==> src/rtl/q2_mem_arb.sv <==
// q2_mem_arb: two-requester memory cycle arbiter (CPU and front panel).
//
// A granted cycle walks IDLE -> SETUP -> STROBE -> HOLD -> IDLE.
// - SETUP: address and data are driven, with no strobe.
// - STROBE: the read or write strobe is held for STROBE_CYC cycles.
// - HOLD: strobes are low and the granted requester sees a one-cycle ack.
// Every output comes straight from a flop.
//
// Parameters:
//   STROBE_CYC  memory strobe width in clk cycles (1..15)
//
// Ports:
//   clk, rst                       clock, async active-high reset
//   run                            CPU running flag (panel is held off while high)
//   cpu_rd/cpu_wr/cpu_addr/cpu_wdata -> cpu_ack, cpu_rdata
//   pnl_req/pnl_we/pnl_addr/pnl_wdata -> pnl_ack, pnl_rdata
//   mem_addr/mem_wdata/mem_oe/mem_rd/mem_wr, mem_rdata
//   busy                           high whenever the FSM is not idle
//
// Build option:
//   Q2_ARB_PANEL_PRIO_EN  when defined, the panel wins every tie.
//                         Otherwise ties go round-robin.

module q2_mem_arb #(
    parameter int STROBE_CYC = 1
) (
    input  logic        clk,
    input  logic        rst,
    input  logic        run,
    input  logic        cpu_rd,
    input  logic        cpu_wr,
    input  logic [11:0] cpu_addr,
    input  logic [11:0] cpu_wdata,
    output logic        cpu_ack,
    output logic [11:0] cpu_rdata,
    input  logic        pnl_req,
    input  logic        pnl_we,
    input  logic [11:0] pnl_addr,
    input  logic [11:0] pnl_wdata,
    output logic        pnl_ack,
    output logic [11:0] pnl_rdata,
    output logic [11:0] mem_addr,
    output logic [11:0] mem_wdata,
    output logic        mem_oe,
    output logic        mem_rd,
    output logic        mem_wr,
    input  logic [11:0] mem_rdata,
    output logic        busy
);

    typedef enum logic [1:0] {IDLE, SETUP, STROBE, HOLD} state_t;

    localparam logic [3:0] CNT_LOAD = 4'(STROBE_CYC - 1);

    state_t      state_q, state_d;
    logic [3:0]  cnt_q, cnt_d;
    logic        grant_pnl_q, grant_pnl_d;
    logic        dir_wr_q, dir_wr_d;
    logic [11:0] mem_addr_q, mem_addr_d;
    logic [11:0] mem_wdata_q, mem_wdata_d;
    logic        mem_oe_q, mem_oe_d;
    logic        mem_rd_q, mem_rd_d;
    logic        mem_wr_q, mem_wr_d;
    logic        cpu_ack_q, cpu_ack_d;
    logic        pnl_ack_q, pnl_ack_d;
    logic [11:0] cpu_rdata_q, cpu_rdata_d;
    logic [11:0] pnl_rdata_q, pnl_rdata_d;
    logic        busy_q, busy_d;

    logic        cpu_pend;
    logic        pnl_pend;
    logic        pick_pnl;
    logic        sel_wr;
    logic [11:0] sel_addr;
    logic [11:0] sel_wdata;

    // The panel may only take the bus while the CPU is halted. While run is
    // high, its request simply stays pending. It is never dropped.
    assign cpu_pend = cpu_rd | cpu_wr;
    assign pnl_pend = pnl_req & ~run;

`ifdef Q2_ARB_PANEL_PRIO_EN
    assign pick_pnl = pnl_pend;
`else
    // last_pnl_q is 1 when the panel held the most recent grant.
    // Reset leaves it at 1, so the CPU wins the first tie.
    logic last_pnl_q, last_pnl_d;

    assign pick_pnl = pnl_pend & (~cpu_pend | ~last_pnl_q);

    always_comb begin
        last_pnl_d = last_pnl_q;
        if (state_q == IDLE && (cpu_pend || pnl_pend)) begin
            last_pnl_d = pick_pnl;
        end
    end

    always_ff @(posedge clk or posedge rst) begin
        if (rst) begin
            last_pnl_q <= 1'b1;
        end else begin
            last_pnl_q <= last_pnl_d;
        end
    end
`endif

    // A CPU cycle with both rd and wr high is treated as a write.
    assign sel_wr    = pick_pnl ? pnl_we    : cpu_wr;
    assign sel_addr  = pick_pnl ? pnl_addr  : cpu_addr;
    assign sel_wdata = pick_pnl ? pnl_wdata : cpu_wdata;

    // Next-state and registered-output logic.
    // The request, address, data and direction are sampled only in IDLE.
    // After that, each stage works only from the latched copies.
    always_comb begin
        state_d     = state_q;
        cnt_d       = cnt_q;
        grant_pnl_d = grant_pnl_q;
        dir_wr_d    = dir_wr_q;
        mem_addr_d  = mem_addr_q;
        mem_wdata_d = mem_wdata_q;
        mem_oe_d    = mem_oe_q;
        mem_rd_d    = mem_rd_q;
        mem_wr_d    = mem_wr_q;
        cpu_ack_d   = 1'b0;
        pnl_ack_d   = 1'b0;
        cpu_rdata_d = cpu_rdata_q;
        pnl_rdata_d = pnl_rdata_q;
        busy_d      = busy_q;

        case (state_q)
            IDLE: begin
                if (cpu_pend || pnl_pend) begin
                    state_d     = SETUP;
                    grant_pnl_d = pick_pnl;
                    dir_wr_d    = sel_wr;
                    mem_addr_d  = sel_addr;
                    mem_wdata_d = sel_wdata;
                    mem_oe_d    = sel_wr;
                    busy_d      = 1'b1;
                end
            end
            SETUP: begin
                state_d  = STROBE;
                cnt_d    = CNT_LOAD;
                mem_rd_d = ~dir_wr_q;
                mem_wr_d = dir_wr_q;
            end
            STROBE: begin
                if (cnt_q == 4'd0) begin
                    state_d   = HOLD;
                    mem_rd_d  = 1'b0;
                    mem_wr_d  = 1'b0;
                    cpu_ack_d = ~grant_pnl_q;
                    pnl_ack_d = grant_pnl_q;
                    // Read data is captured on the edge that ends the strobe.
                    // Only the requester that owns the cycle gets the new data.
                    if (!dir_wr_q) begin
                        if (grant_pnl_q) begin
                            pnl_rdata_d = mem_rdata;
                        end else begin
                            cpu_rdata_d = mem_rdata;
                        end
                    end
                end else begin
                    cnt_d = cnt_q - 4'd1;
                end
            end
            HOLD: begin
                state_d  = IDLE;
                mem_oe_d = 1'b0;
                busy_d   = 1'b0;
            end
            default: begin
                state_d = IDLE;
            end
        endcase
    end

    // All state and output flops. Reset cancels any cycle in flight.
    always_ff @(posedge clk or posedge rst) begin
        if (rst) begin
            state_q     <= IDLE;
            cnt_q       <= 4'd0;
            grant_pnl_q <= 1'b0;
            dir_wr_q    <= 1'b0;
            mem_addr_q  <= 12'd0;
            mem_wdata_q <= 12'd0;
            mem_oe_q    <= 1'b0;
            mem_rd_q    <= 1'b0;
            mem_wr_q    <= 1'b0;
            cpu_ack_q   <= 1'b0;
            pnl_ack_q   <= 1'b0;
            cpu_rdata_q <= 12'd0;
            pnl_rdata_q <= 12'd0;
            busy_q      <= 1'b0;
        end else begin
            state_q     <= state_d;
            cnt_q       <= cnt_d;
            grant_pnl_q <= grant_pnl_d;
            dir_wr_q    <= dir_wr_d;
            mem_addr_q  <= mem_addr_d;
            mem_wdata_q <= mem_wdata_d;
            mem_oe_q    <= mem_oe_d;
            mem_rd_q    <= mem_rd_d;
            mem_wr_q    <= mem_wr_d;
            cpu_ack_q   <= cpu_ack_d;
            pnl_ack_q   <= pnl_ack_d;
            cpu_rdata_q <= cpu_rdata_d;
            pnl_rdata_q <= pnl_rdata_d;
            busy_q      <= busy_d;
        end
    end

    assign mem_addr  = mem_addr_q;
    assign mem_wdata = mem_wdata_q;
    assign mem_oe    = mem_oe_q;
    assign mem_rd    = mem_rd_q;
    assign mem_wr    = mem_wr_q;
    assign cpu_ack   = cpu_ack_q;
    assign pnl_ack   = pnl_ack_q;
    assign cpu_rdata = cpu_rdata_q;
    assign pnl_rdata = pnl_rdata_q;
    assign busy      = busy_q;

endmodule

==> config.mk <==
export PLATFORM = asap7
export DESIGN_NAME = q2_mem_arb
export DESIGN_NICKNAME = d
export VERILOG_FILES = /design/src/rtl/q2_mem_arb.sv
export SDC_FILE = /design/constraint.sdc
export NUM_CORES = 1
export LEC_CHECK = 0
export BUFFER_PORTS_ARGS = -buffer_cell BUFx2_ASAP7_75t_R
export CORE_MARGIN = 1.2
export CORE_UTILIZATION = 45
export CORNER = TC
export CTS_CLUSTER_DIAMETER = 25
export DETAILED_ROUTE_END_ITERATION = 16
export GPL_TIMING_DRIVEN = 0
export PLACE_DENSITY = 0.73
export SETUP_SLACK_MARGIN = 20.0
export SYNTH_ARGS = -nofsm -noshare
export SYNTH_HDL_FRONTEND = slang
export SYNTH_SLANG_ARGS = --single-unit
==> constraint.sdc <==
# times in ps, capacitances in fF
create_clock -name clk -period 410 [get_ports clk]
set_clock_uncertainty 5 [all_clocks]
set_input_delay 123 -clock clk [delete_from_list [all_inputs] [get_ports clk]]
set_output_delay 123 -clock clk [all_outputs]
set_load 1 [all_outputs]
Word level (Yosys, flattened, before mapping)
Index checks and enable logic that the tools add are counted.
{ "word_totals": {"regBits": 63, "inputBits": 67, "output_inout_bits": 54, "word_cells": 63} }
{ "classes": {"add_sub_neg": 1, "eq_ne": 6, "muxes": 19, "bitwise_logic": 9, "n_reduce_logical": 13} }
{ "ops": {"columns": ["op", "count"], "rows": [
  ["12-bit two-way mux", 2],
  ["2-bit AND reduction", 5],
  ["1-bit two-way mux", 8],
  ["1-bit case mux with 2 select lines", 4],
  ["2-bit case mux with 4 select lines", 1],
  ["4-bit case mux with 2 select lines", 1],
  ["4-bit AND reduction", 2],
  ["1-bit inverter", 5],
  ["2-bit == test (second input constant)", 2],
  ["4-bit zero test", 1],
  ["2-bit two-way mux", 2],
  ["4-bit two-way mux", 1],
  ["2-bit inequality test (second input constant)", 2],
  ["2-bit nonzero test", 2],
  ["4-bit by 1-bit subtractor with 4-bit output (second input constant)", 1],
  ["1-bit bitwise AND", 2],
  ["2-bit by 1-bit == test with 1-bit output (second input constant)", 1],
  ["2-bit zero test", 1],
  ["2-bit by 1-bit inequality test with 1-bit output (second input constant)", 1],
  ["1-bit bitwise OR", 2],
  ["1-bit logical AND", 1],
  ["1-bit logical OR", 1]
]} }

Depth between registers and ports, before layout
Gate-level depths: netlist of the first run.
{ "logic_depth": {"depth_word": 7, "ltp_mapped": 7, "ltp_nobuf": 4} }

Least setup slack after synthesis of the first run
Ideal clock, no wire load.
{ "synth_timing": {"path_type": "input to register", "startpoint": "input cpu_rd", "endpoint": "register mem_wdata_q[0], in the netlist mem_wdata[0]", "setup_ps": 28.5, "arrival_ps": 263.9, "required_ps": 376.5, "path_slack_ps": 112.6, "stages": 5, "path_buffers": 1, "cell_sequence": "OR2x2 AO21x2 BUFx2 OA211x2 AOI22x1"} }
{ "synth_via": {"elab_chain_cells": 5, "word_cells_on_any_way": 7, "classes_between": "mux (1); bitwise (4); reduce/logical (2)"} }
{ "synth_lines": {"columns": ["item", "line_no", "rtl"], "rows": [
  ["start: declaration", "30", "input logic cpu_rd,"],
  ["1-bit bitwise OR (*)", "79", "assign cpu_pend = cpu_rd | cpu_wr;"],
  ["1-bit inverter", "89", "assign pick_pnl = pnl_pend & (~cpu_pend | ~last_pnl_q);"],
  ["1-bit bitwise OR", "89", null],
  ["1-bit bitwise AND", "89", null],
  ["12-bit two-way mux", "110", "assign sel_wdata = pick_pnl ? pnl_wdata : cpu_wdata;"],
  ["end signal: assignment", "203", "mem_wdata_q <= mem_wdata_d;"],
  ["end: declaration", "60", "logic [11:0] mem_wdata_q, mem_wdata_d;"]
]} }
Every way passes the cells marked *; elsewhere a longest branch is shown, timed or not.
A chain may end at the register's enable or synchronous reset.

Final worst setup path of the first run
{ "layout_timing": {"startpoint": "register mem_wdata_q[9], in the netlist mem_wdata[9]", "endpoint": "output mem_wdata[9]"} }
{ "layout_rtl": {"columns": ["item", "line_no", "rtl"], "rows": [
  ["end: declaration", "43", "output logic [11:0] mem_wdata,"]
]} }
No word-level cell between the ends.

==> run metrics, run 1 <==
Worst Hold End=mem_addr[8]; Final Non-Filler Cells=615; setup_tns=0 ps; maximum root-to-sink buffer count=2; fin worst setup slack=115 ps; layout net count=605; clk sinks=between 60 and 70; gpl congestion=between 0.5 and 0.6; maximum capacitance violations=0; Slew HR=0.761; drt drc=0; Final Power=~0.95 mW; Die W=around 13 µm; Cell Area, Placed=roughly 62 µm²; Worst setup EP type=primary output; P_sw=between 0.3 and 0.4 mW; ANT cells=0; min Tclk post-route=just under 300 ps; r2r endpoint=pnl_rdata[3]; worst reg2reg path depth=6; peak supply drop=5.13 mV; die height=between 10 and 15 µm; via density per instance=~6; cells after synthesis=343; Final Cycle Share=0.720; register area share after synthesis=0.496; Die Area=around 160 µm²; sequential share of power=0.390; Port-buffer cells=between 100 and 150; reg-to-reg slack, setup=approximately 140 ps; setup bufs post-CTS=0; grt peak-use layer=M2; Worst Hold Class=flip-flop to flip-flop; H-tree levels=3; CTS hold repair buffers=0; Slew Limit Fails=0; share of post-route cells with drive strength above 1=0.412; Switching Fraction=0.355; critical setup path kind=flip-flop to primary output; GRT Total Usage=0.0812; Skew-Pair Late Insertion Delay=~61 ps; largest net degree at the start of global routing=30; initial DRC count=roughly 100; gr ovfl total=0; DR vias=between 3000 and 4000; global routing usage on M3=0.147; Post-CTS Resized=0; Data arrival, critical path=167 ps; Comb pwr share=0.489; routed len/inst=about 1.7 µm; Pwr Density=between 10000 and 15000 nW/µm²; Initial Util=0.470; Slew @ Worst Pin=76.3 ps; pre-CTS setup slack=~81 ps; DRT Pass-1 Iters=3; Netlist cell types=26; vias in the first global route=approximately 3600; Hold Crit Start=mem_addr[8]; RSZ-0062 raised after global routing=false; worst-path fanout max=2; grt M4 use=0.0534; endpoints failing setup=0; CTS tree=built; Crit path required time=between 200 and 300 ps; first-pass GRT wire length=~1.7 mm; Area Growth Syn to Fin=32.5%; Hold Slack=51.0 ps; leak pwr=43.4 nW; Final Hold Fails=0; Synth Warn #=1; I/O pin count=121; synthesized area per cell=approximately 0.14 µm²; CORE AREA=between 100 and 150 µm²; startpoint types=flip-flop; drt total wl=1.05 mm; Antenna Nets Post-Route=0; f_max=approximately 3400 MHz; Internal=just over 0.6 mW; fin area=63.8 µm²; status=finished, final reports clean; dpl cells=between 600 and 700; root buf cell=BUFx2; detailed placement HPWL=between 800 and 900 µm; reg2reg start=cnt_q[1]; clock share of power=0.121; Synth Register Bits=63; Rows=37; Netlist Area Pre-Place=roughly 48 µm²; Hold Crit Depth=1; M2 usage=0.172; Inserted Clock Buffers=9; clock transition at the registers of the reported paths=30 ps; final core utilization=0.623
==> sequential cells by signal (all words and copies together), names as in the netlist, 2 cells and up <==
| name | count |
|---|---|
| cnt_q | 4 |
| cpu_rdata | 12 |
| mem_addr | 12 |
| mem_wdata | 12 |
| pnl_rdata | 12 |
| state_q | 2 |
==> placed cells by master, fill, tap and decap left out <==
cell	Yosys	routed
NAND2x1	53	53
TIEHIx1	1	63
AO21x1	8	8
BUFx2	9	139
AND3x1	2	2
OR3x1	4	4
INVx1	89	88
OR2x2	2	2
AO211x2	1	1
BUFx6f	3	3
BUFx4f	2	2
AND2x2	3	3
AO21x2	1	1
XOR2x2	1	1
NAND3x2	1	1
BUFx3	5	5
BUFx16f	0	1
DFFASRHQNx1	63	63
OAI21x1	2	2
OR5x1	2	2
BUFx8	0	4
AOI22x1	24	24
OA21x2	28	28
INVx2	0	1
AO32x1	2	2
OAI22x1	1	1
OA211x2	28	28
BUFx12f	2	3
NOR2x1	6	6
==> synth_stat cells <==
| master | instances | area share |
|---|---|---|
| OR2x2 | 2 | 0.0036 |
| OA211x2 | 28 | 0.068 |
| AND3x1 | 2 | 0.0036 |
| OAI21x1 | 2 | 0.0048 |
| OAI22x1 | 1 | 0.0030 |
| AND2x2 | 3 | 0.0054 |
| AO32x1 | 2 | 0.0048 |
| XOR2x2 | 1 | 0.0033 |
| AO211x2 | 1 | 0.0048 |
| NAND2x1 | 53 | 0.096 |
| BUFx4f | 2 | 0.0048 |
| BUFx6f | 3 | 0.0091 |
| BUFx2 | 9 | 0.014 |
| AOI22x1 | 24 | 0.073 |
| OR3x1 | 4 | 0.0073 |
| BUFx3 | 5 | 0.0091 |
| NOR2x1 | 6 | 0.011 |
| BUFx12f | 2 | 0.011 |
| TIEHIx1 | 1 | 0.00091 |
| NAND3x2 | 1 | 0.0061 |
| OA21x2 | 28 | 0.059 |
| AO21x1 | 8 | 0.015 |
| AO21x2 | 1 | 0.0021 |
| INVx1 | 89 | 0.081 |
| OR5x1 | 2 | 0.0048 |
| DFFASRHQNx1 | 63 | 0.50 |
==> cell type report <==
| class | instances | area [µm²] |
|---|---|---|
| plain buffers | 21 | 2.29 |
| repair buffers | 122 | 9.33 |
| well taps | 74 | 2.16 |
| clock buffers | 14 | 1.43 |
| multi-input cells | 169 | 18.1 |
| tie cells | 63 | 2.76 |
| inverters | 89 | 3.91 |
| fillers | 584 | 38.7 |
| flip-flops and latches | 63 | 23.9 |
==> critical path: stages (launching register included) <==
cell and delay [ps]:
DFFASRHQNx1 71, INVx1 14, BUFx2 20
==> cells by family (layout without fill, tap and decap cells) <==
family          Yosys count  count (layout)  share of synthesized area
compound gates           95              95                      0.234
buf+inv                 110             246                      0.128
other cells               1              63                   0.000908
xor+xnor                  1               1                    0.00333
simple gates             73              73                      0.138
flops                    63              63                      0.496
==> how the worst max path moves through the flow <==
stage                 startpoint            to  cells after the start  slack [ps]
floorplan                    rst    last_pnl_q                      1          41
global placement             rst    last_pnl_q                      2         -39
detailed placement        cpu_wr  mem_wdata[2]                      6          81
CTS                 mem_wdata[3]  mem_wdata[3]                      2         112
global route        mem_addr[10]  mem_addr[10]                      2         105
finish              mem_wdata[9]  mem_wdata[9]                      2         115
==> metal layers <==
metal	vias up	wire length [µm]
M1	1412	-
M2	1921	366
M3	268	472
M4	44	169
M5	0	40
M6	0	0
M7	-	0
==> power by group through the flow <==
stage / logic (mW) / registers (mW) / clock network, mW
CTS: 0.472 / 0.373 / 0.117
floorplan: 0.339 / 0.371 / 0
finish: 0.467 / 0.373 / 0.115
global route: 0.497 / 0.379 / 0.122
global placement: 0.463 / 0.378 / 0
detailed placement: 0.471 / 0.379 / 0
(Power assumes the default switching activity.)
==> run 2: changes to the inputs <==
--- a/config.mk
+++ b/config.mk
@@ -12,7 +12,7 @@
 export CTS_CLUSTER_DIAMETER = 25
 export DETAILED_ROUTE_END_ITERATION = 16
 export GPL_TIMING_DRIVEN = 0
-export PLACE_DENSITY = 0.73
+export PLACE_DENSITY = 0.76
 export SETUP_SLACK_MARGIN = 20.0
 export SYNTH_ARGS = -nofsm -noshare
 export SYNTH_HDL_FRONTEND = slang
==> constraint.sdc (replaced) <==
# times in ps, capacitances in fF
create_clock -name clk -period 260 [get_ports clk]
set_clock_uncertainty 5 [all_clocks]
set_input_delay 78 -clock clk [delete_from_list [all_inputs] [get_ports clk]]
set_output_delay 78 -clock clk [all_outputs]
set_load 1 [all_outputs]
==> run metrics, run 2 (synthesis gave the netlist of run 1 again) <==
commonest cells after routing, fill and taps aside=BUFx3, INVx1, BUFx2; fin worst setup slack=4.02 ps (-111 ps); endpoints failing setup=0 (unchanged); Antenna Nets Post-Route=0 (unchanged); share of post-route cells with drive strength above 1=0.522 (+0.110); clk sinks=63 (unchanged); f_max=roughly 3900 MHz; clock transition at the registers of the reported paths=35 ps (+5 ps); Pwr Density=25900 nW/µm² (+73%); CP Cell Sequence=BUFx6f -> NAND3x2 -> OR5x1 -> BUFx6f -> BUFx4f -> NAND2x1 -> OA21x2; CTS tree=built; first-pass GRT wire length=2.03 mm (+18%); fin area=74.5 µm² (+17%); Data arrival, critical path=296 ps (+129 ps); initial DRC count=60 (-39%); H-tree levels=3 (unchanged); maximum capacitance violations=0 (unchanged); CTS hold repair buffers=0 (unchanged); gr ovfl total=0 (unchanged); Slew HR=0.0620 (-0.699); detailed placement HPWL=859 µm (+2.3%); DR vias=4119 (+13%); Initial Util=0.470 (unchanged); vias in the first global route=4085 (+13%); crit path max-delay cell type=DFFASRHQNx1; Skew-Pair Late Insertion Delay=64 ps (+2 ps); drt total wl=1.28 mm (+22%); DRT Pass-1 Iters=2 (-1); Slew @ Worst Pin=300 ps (+224 ps); Area Growth Syn to Fin=54.6%; setup_tns=0 ps (unchanged); peak supply drop=12.2 mV (+140%); Worst setup EP type=flip-flop; Cell Area, Placed=63.1 µm² (+1.1%); Final Non-Filler Cells=695 (+13%); I/O pin count=121 (unchanged); status=finished, final reports clean; Die W=12.7 µm (unchanged); Final Cycle Share=0.985; most used cell, CP=BUFx6f; Die Area=163 µm² (unchanged); Port-buffer cells=120 (unchanged); Final Hold Fails=0 (unchanged); sequential standard cell area=23.9 µm² (unchanged); Crit path required time=300 ps (+18 ps); RSZ-0062 raised after global routing=true; Inserted Clock Buffers=9 (unchanged); maximum root-to-sink buffer count=2 (unchanged); pre-CTS setup slack=-16.1 ps (-96.9 ps); routed len/inst=1.84 µm (+7.8%); final core utilization=0.727 (+0.104); GRT Total Usage=0.0971 (+0.0159); commonest non-fill, non-tap cell in the layout=BUFx3; ANT cells=0 (unchanged); Final Power=1.93 mW (+100%); Hold Slack=27.2 ps (-23.8 ps); startpoint types=flip-flop; die height=12.7 µm (unchanged); root buf cell=BUFx2; layout net count=683 (+13%); critical setup path kind=flip-flop to flip-flop; worst-path fanout max=5 (+3); Filler Cell Count=527 (-9.8%); drt drc=0 (unchanged); CORE AREA=102 µm² (unchanged); gpl congestion=0.535 (-0.74%); via density per instance=5.93 (about the same); leak pwr=60.7 nW (+40%); dpl cells=599 (-0.33%); min Tclk post-route=around 260 ps; Rows=37 (unchanged); Worst Hold Class=input pin to flip-flop; Slew Limit Fails=0 (unchanged); largest net degree at the start of global routing=64 (+110%); multi-input logic area=19.5 µm² (+7.7%); Largest stage delay, worst path=64 ps (-7 ps)
run 2: cell count changes in the layout (fill, tap and decap cells not counted), sizes merged:
cell and change:
INV +2, BUF +77, AND2 +1
run 2: final timing paths:
check	slack [ps]	endpoint	from	depth (start not counted)
worst max-delay path	4	pnl_rdata[9]	cnt_q[2]	7
worst min-delay path	27	mem_addr[8]	cpu_addr[8]	3
worst max register to register	4	pnl_rdata[9]	cnt_q[2]	7
worst min register to register	56	pnl_ack	grant_pnl_q	1
max in group asynchronous	67	last_pnl_q	rst	2
min in group asynchronous	62	cpu_rdata[10]	rst	2
run 2: cell type report:
| type | instances | area share |
|---|---|---|
| Sequential cell | 63 | 0.321 |
| Multi-Input combinational cell | 170 | 0.261 |
| Timing Repair Buffer | 199 | 0.237 |
| Inverter | 89 | 0.0527 |
| Buffer | 21 | 0.0409 |
| Tie cell | 63 | 0.0370 |
| Tap cell | 74 | 0.0290 |
| Clock buffer | 14 | 0.0192 |
| Clock inverter | 2 | 0.00196 |
run 2: routing by layer:
layer	GRT usage	wire length, µm	up-vias
M7	0	0	-
M4	0.0389	151	55
M1	-	-	1570
M5	0.0413	63	0
M6	0	0	0
M2	0.207	433	2199
M3	0.191	630	295
run 2: repair_timing:
action / 4_1_cts / 5_1_grt
setup buffers: 60 / 12
setup endpoints to repair: 99 / 106
gates resized for setup: 85 / 27
cloned: 5 / 3
pin swaps: 5 / 46
run 2: power breakdown:
| part | leakage [nW] | total [mW] | internal, mW | switching (mW) |
|---|---|---|---|---|
| clock | 1.79 | 0.194 | 0.0924 | 0.101 |
| sequential | 11.3 | 0.565 | 0.486 | 0.0788 |
| combinational | 47.6 | 1.17 | 0.699 | 0.471 |
| total | 60.7 | 1.93 | 1.28 | 0.651 |
run 2: critical path: cells and delay by family, from the launching register on:
family	cells	cell delay (ps)
compound gates	1	23
simple gates	3	74
flops	1	64
buf+inv	3	70
==> run 3: changes to the inputs <==
--- a/config.mk
+++ b/config.mk
@@ -5,7 +5,7 @@
 export SDC_FILE = /design/constraint.sdc
 export NUM_CORES = 1
 export LEC_CHECK = 0
-export BUFFER_PORTS_ARGS = -buffer_cell BUFx2_ASAP7_75t_R
+export BUFFER_PORTS_ARGS = -buffer_cell BUFx4_ASAP7_75t_R
 export CORE_MARGIN = 1.2
 export CORE_UTILIZATION = 45
 export CORNER = TC
==> run metrics, run 3 (synthesis gave the netlist of run 1 again) <==
clk sinks=63 (unchanged); Antenna Nets Post-Route=0 (unchanged); GRT Total Usage=0.0931 (-0.00398); I/O pin count=121 (unchanged); Slew @ Worst Pin=291 ps (-8.85 ps); sequential standard cell area=23.9 µm² (unchanged); initial DRC count=97 (+62%); routed len/inst=1.78 µm (-3.3%); Hold Crit Start=cpu_wdata[1]; CORE AREA=102 µm² (unchanged); maximum root-to-sink buffer count=2 (unchanged); Data arrival, critical path=295 ps (about the same); M2 WL=443 µm (+2.3%); drt drc=0 (unchanged); Area Growth Syn to Fin=62.3%; Final Cycle Share=0.977 (-0.00719); Rows=37 (unchanged); Pwr Density=25700 nW/µm² (-0.96%); drt total wl=1.25 mm (-2.6%); layout net count=688 (+0.73%); reg2reg start=state_q[1]; maximum capacitance violations=0 (unchanged); gpl congestion=0.518 (-3.1%); largest net degree at the start of global routing=64 (unchanged); worst-path fanout max=5 (unchanged); leak pwr=65.5 nW (+7.9%); Slew HR=0.0897 (+0.0277); Slew Limit Fails=0 (unchanged); M4 Wirelength=148 µm (-2.0%); RSZ-0062 raised after global routing=true; detailed placement HPWL=857 µm (-0.27%); Final Power=2.01 mW (+4.0%); commonest non-fill, non-tap cell in the layout=INVx1; multi-input logic area=19.7 µm² (+1.0%); share of post-route cells with drive strength above 1=0.534 (+0.0118); peak supply drop=11.1 mV (-8.7%); Die Area=163 µm² (unchanged); WL M3=590 µm (-6.3%); Die W=12.7 µm (unchanged); Hold Slack=35.7 ps (+8.45 ps); DRT Pass-1 Iters=3 (+1); Inserted Clock Buffers=9 (unchanged); startpoint types=flip-flop; CTS hold repair buffers=0 (unchanged); crit path max-delay cell type=DFFASRHQNx1; crit path launch=state_q[1]; setup_tns=0 ps (unchanged); gr ovfl total=0 (unchanged); f_max=3940 MHz (+0.74%); Filler Cell Count=507 (-3.8%); clock transition at the registers of the reported paths=34 ps (about the same); CP Cell Sequence=BUFx3 -> OR5x1 -> BUFx6f -> BUFx12f -> NAND2x1 -> OA21x2; Final Hold Fails=0 (unchanged); die height=12.7 µm (unchanged); Crit path required time=301 ps (about the same); via density per instance=5.84 (-1.5%); commonest cells after routing, fill and taps aside=INVx1, BUFx3, BUFx4; vias in the first global route=3898 (-4.6%); status=finished, final reports clean; min Tclk post-route=254 ps (-1.87 ps); Skew-Pair Late Insertion Delay=63 ps (about the same); Largest stage delay, worst path=70 ps (+6 ps); first-pass GRT wire length=1.94 mm (-4.7%); Initial Util=0.470 (unchanged); critical setup path kind=flip-flop to flip-flop; CTS tree=built; endpoints failing setup=0 (unchanged); root buf cell=BUFx2; DR vias=4088 (-0.75%); ANT cells=0 (unchanged); Worst Hold Class=input pin to flip-flop; Worst setup EP type=flip-flop; H-tree levels=3 (unchanged); Port-buffer cells=120 (unchanged)
[run 3: worst max-delay path: cells and delay by family, from the launching register on]
family / cells / cell delay [ps]
and+or+nand+nor: 2 / 63
DFF: 1 / 70
buffers and inverters: 3 / 73
AOI/OAI and AO/OA: 1 / 23
[run 3: per-layer routing]
metal  share of wire  GRT usage  vias up
M1                 -          -     1579
M2              0.36      0.202     2166
M3              0.47      0.176      284
M4              0.12     0.0409       59
M5             0.051     0.0418        0
M6                 0          0        0
M7                 0          0        -
[run 3: worst paths after layout]
path | endpoint | slack [ps] | cells after the start
hold / removal | mem_wdata[1] | 36 | 3
setup reg to reg | pnl_rdata[0] | 6 | 6
min in group asynchronous | cpu_rdata[9] | 73 | 2
hold reg to reg | pnl_ack | 55 | 1
max in group asynchronous | last_pnl_q | 50 | 2
setup / recovery | pnl_rdata[0] | 6 | 6
[run 3: final cells by class]
class	count	share of cell area
repair buffers	205	0.271
clock buffers	15	0.0199
well taps	74	0.0276
multi-input cells	169	0.252
clock inverters	1	0.00112
flip-flops and latches	63	0.305
tie cells	63	0.0352
inverters	89	0.0501
plain buffers	21	0.0375
[run 3: through the flow]
| stage | utilization | instance area (µm²) | instances | worst slack (ps) |
|---|---|---|---|---|
| final | 0.763 | 78.2 | 700 | 5.89 |
| after global placement | 0.650 | 66.6 | 599 | -21.4 |
| after floorplan | - | 52.2 | 405 | 13.0 |
| after global routing | 0.763 | 78.2 | 700 | -1.55 |
| after CTS | 0.729 | 74.7 | 673 | 5.01 |
| after detailed placement | 0.650 | 66.6 | 599 | -21.1 |
[run 3: power by group]
| group | internal [mW] | switching (mW) |
|---|---|---|
| registers | 0.486 | 0.0814 |
| logic | 0.750 | 0.485 |
| clock network | 0.101 | 0.102 |
[run 3: timing repair]
item,4_1_cts,5_1_grt
endpoints found under the setup margin,100,104
resized for setup,70,31
pin swaps,3,26
endpoints found under the hold margin,0,0
setup buffers,56,25
gates cloned,2,2
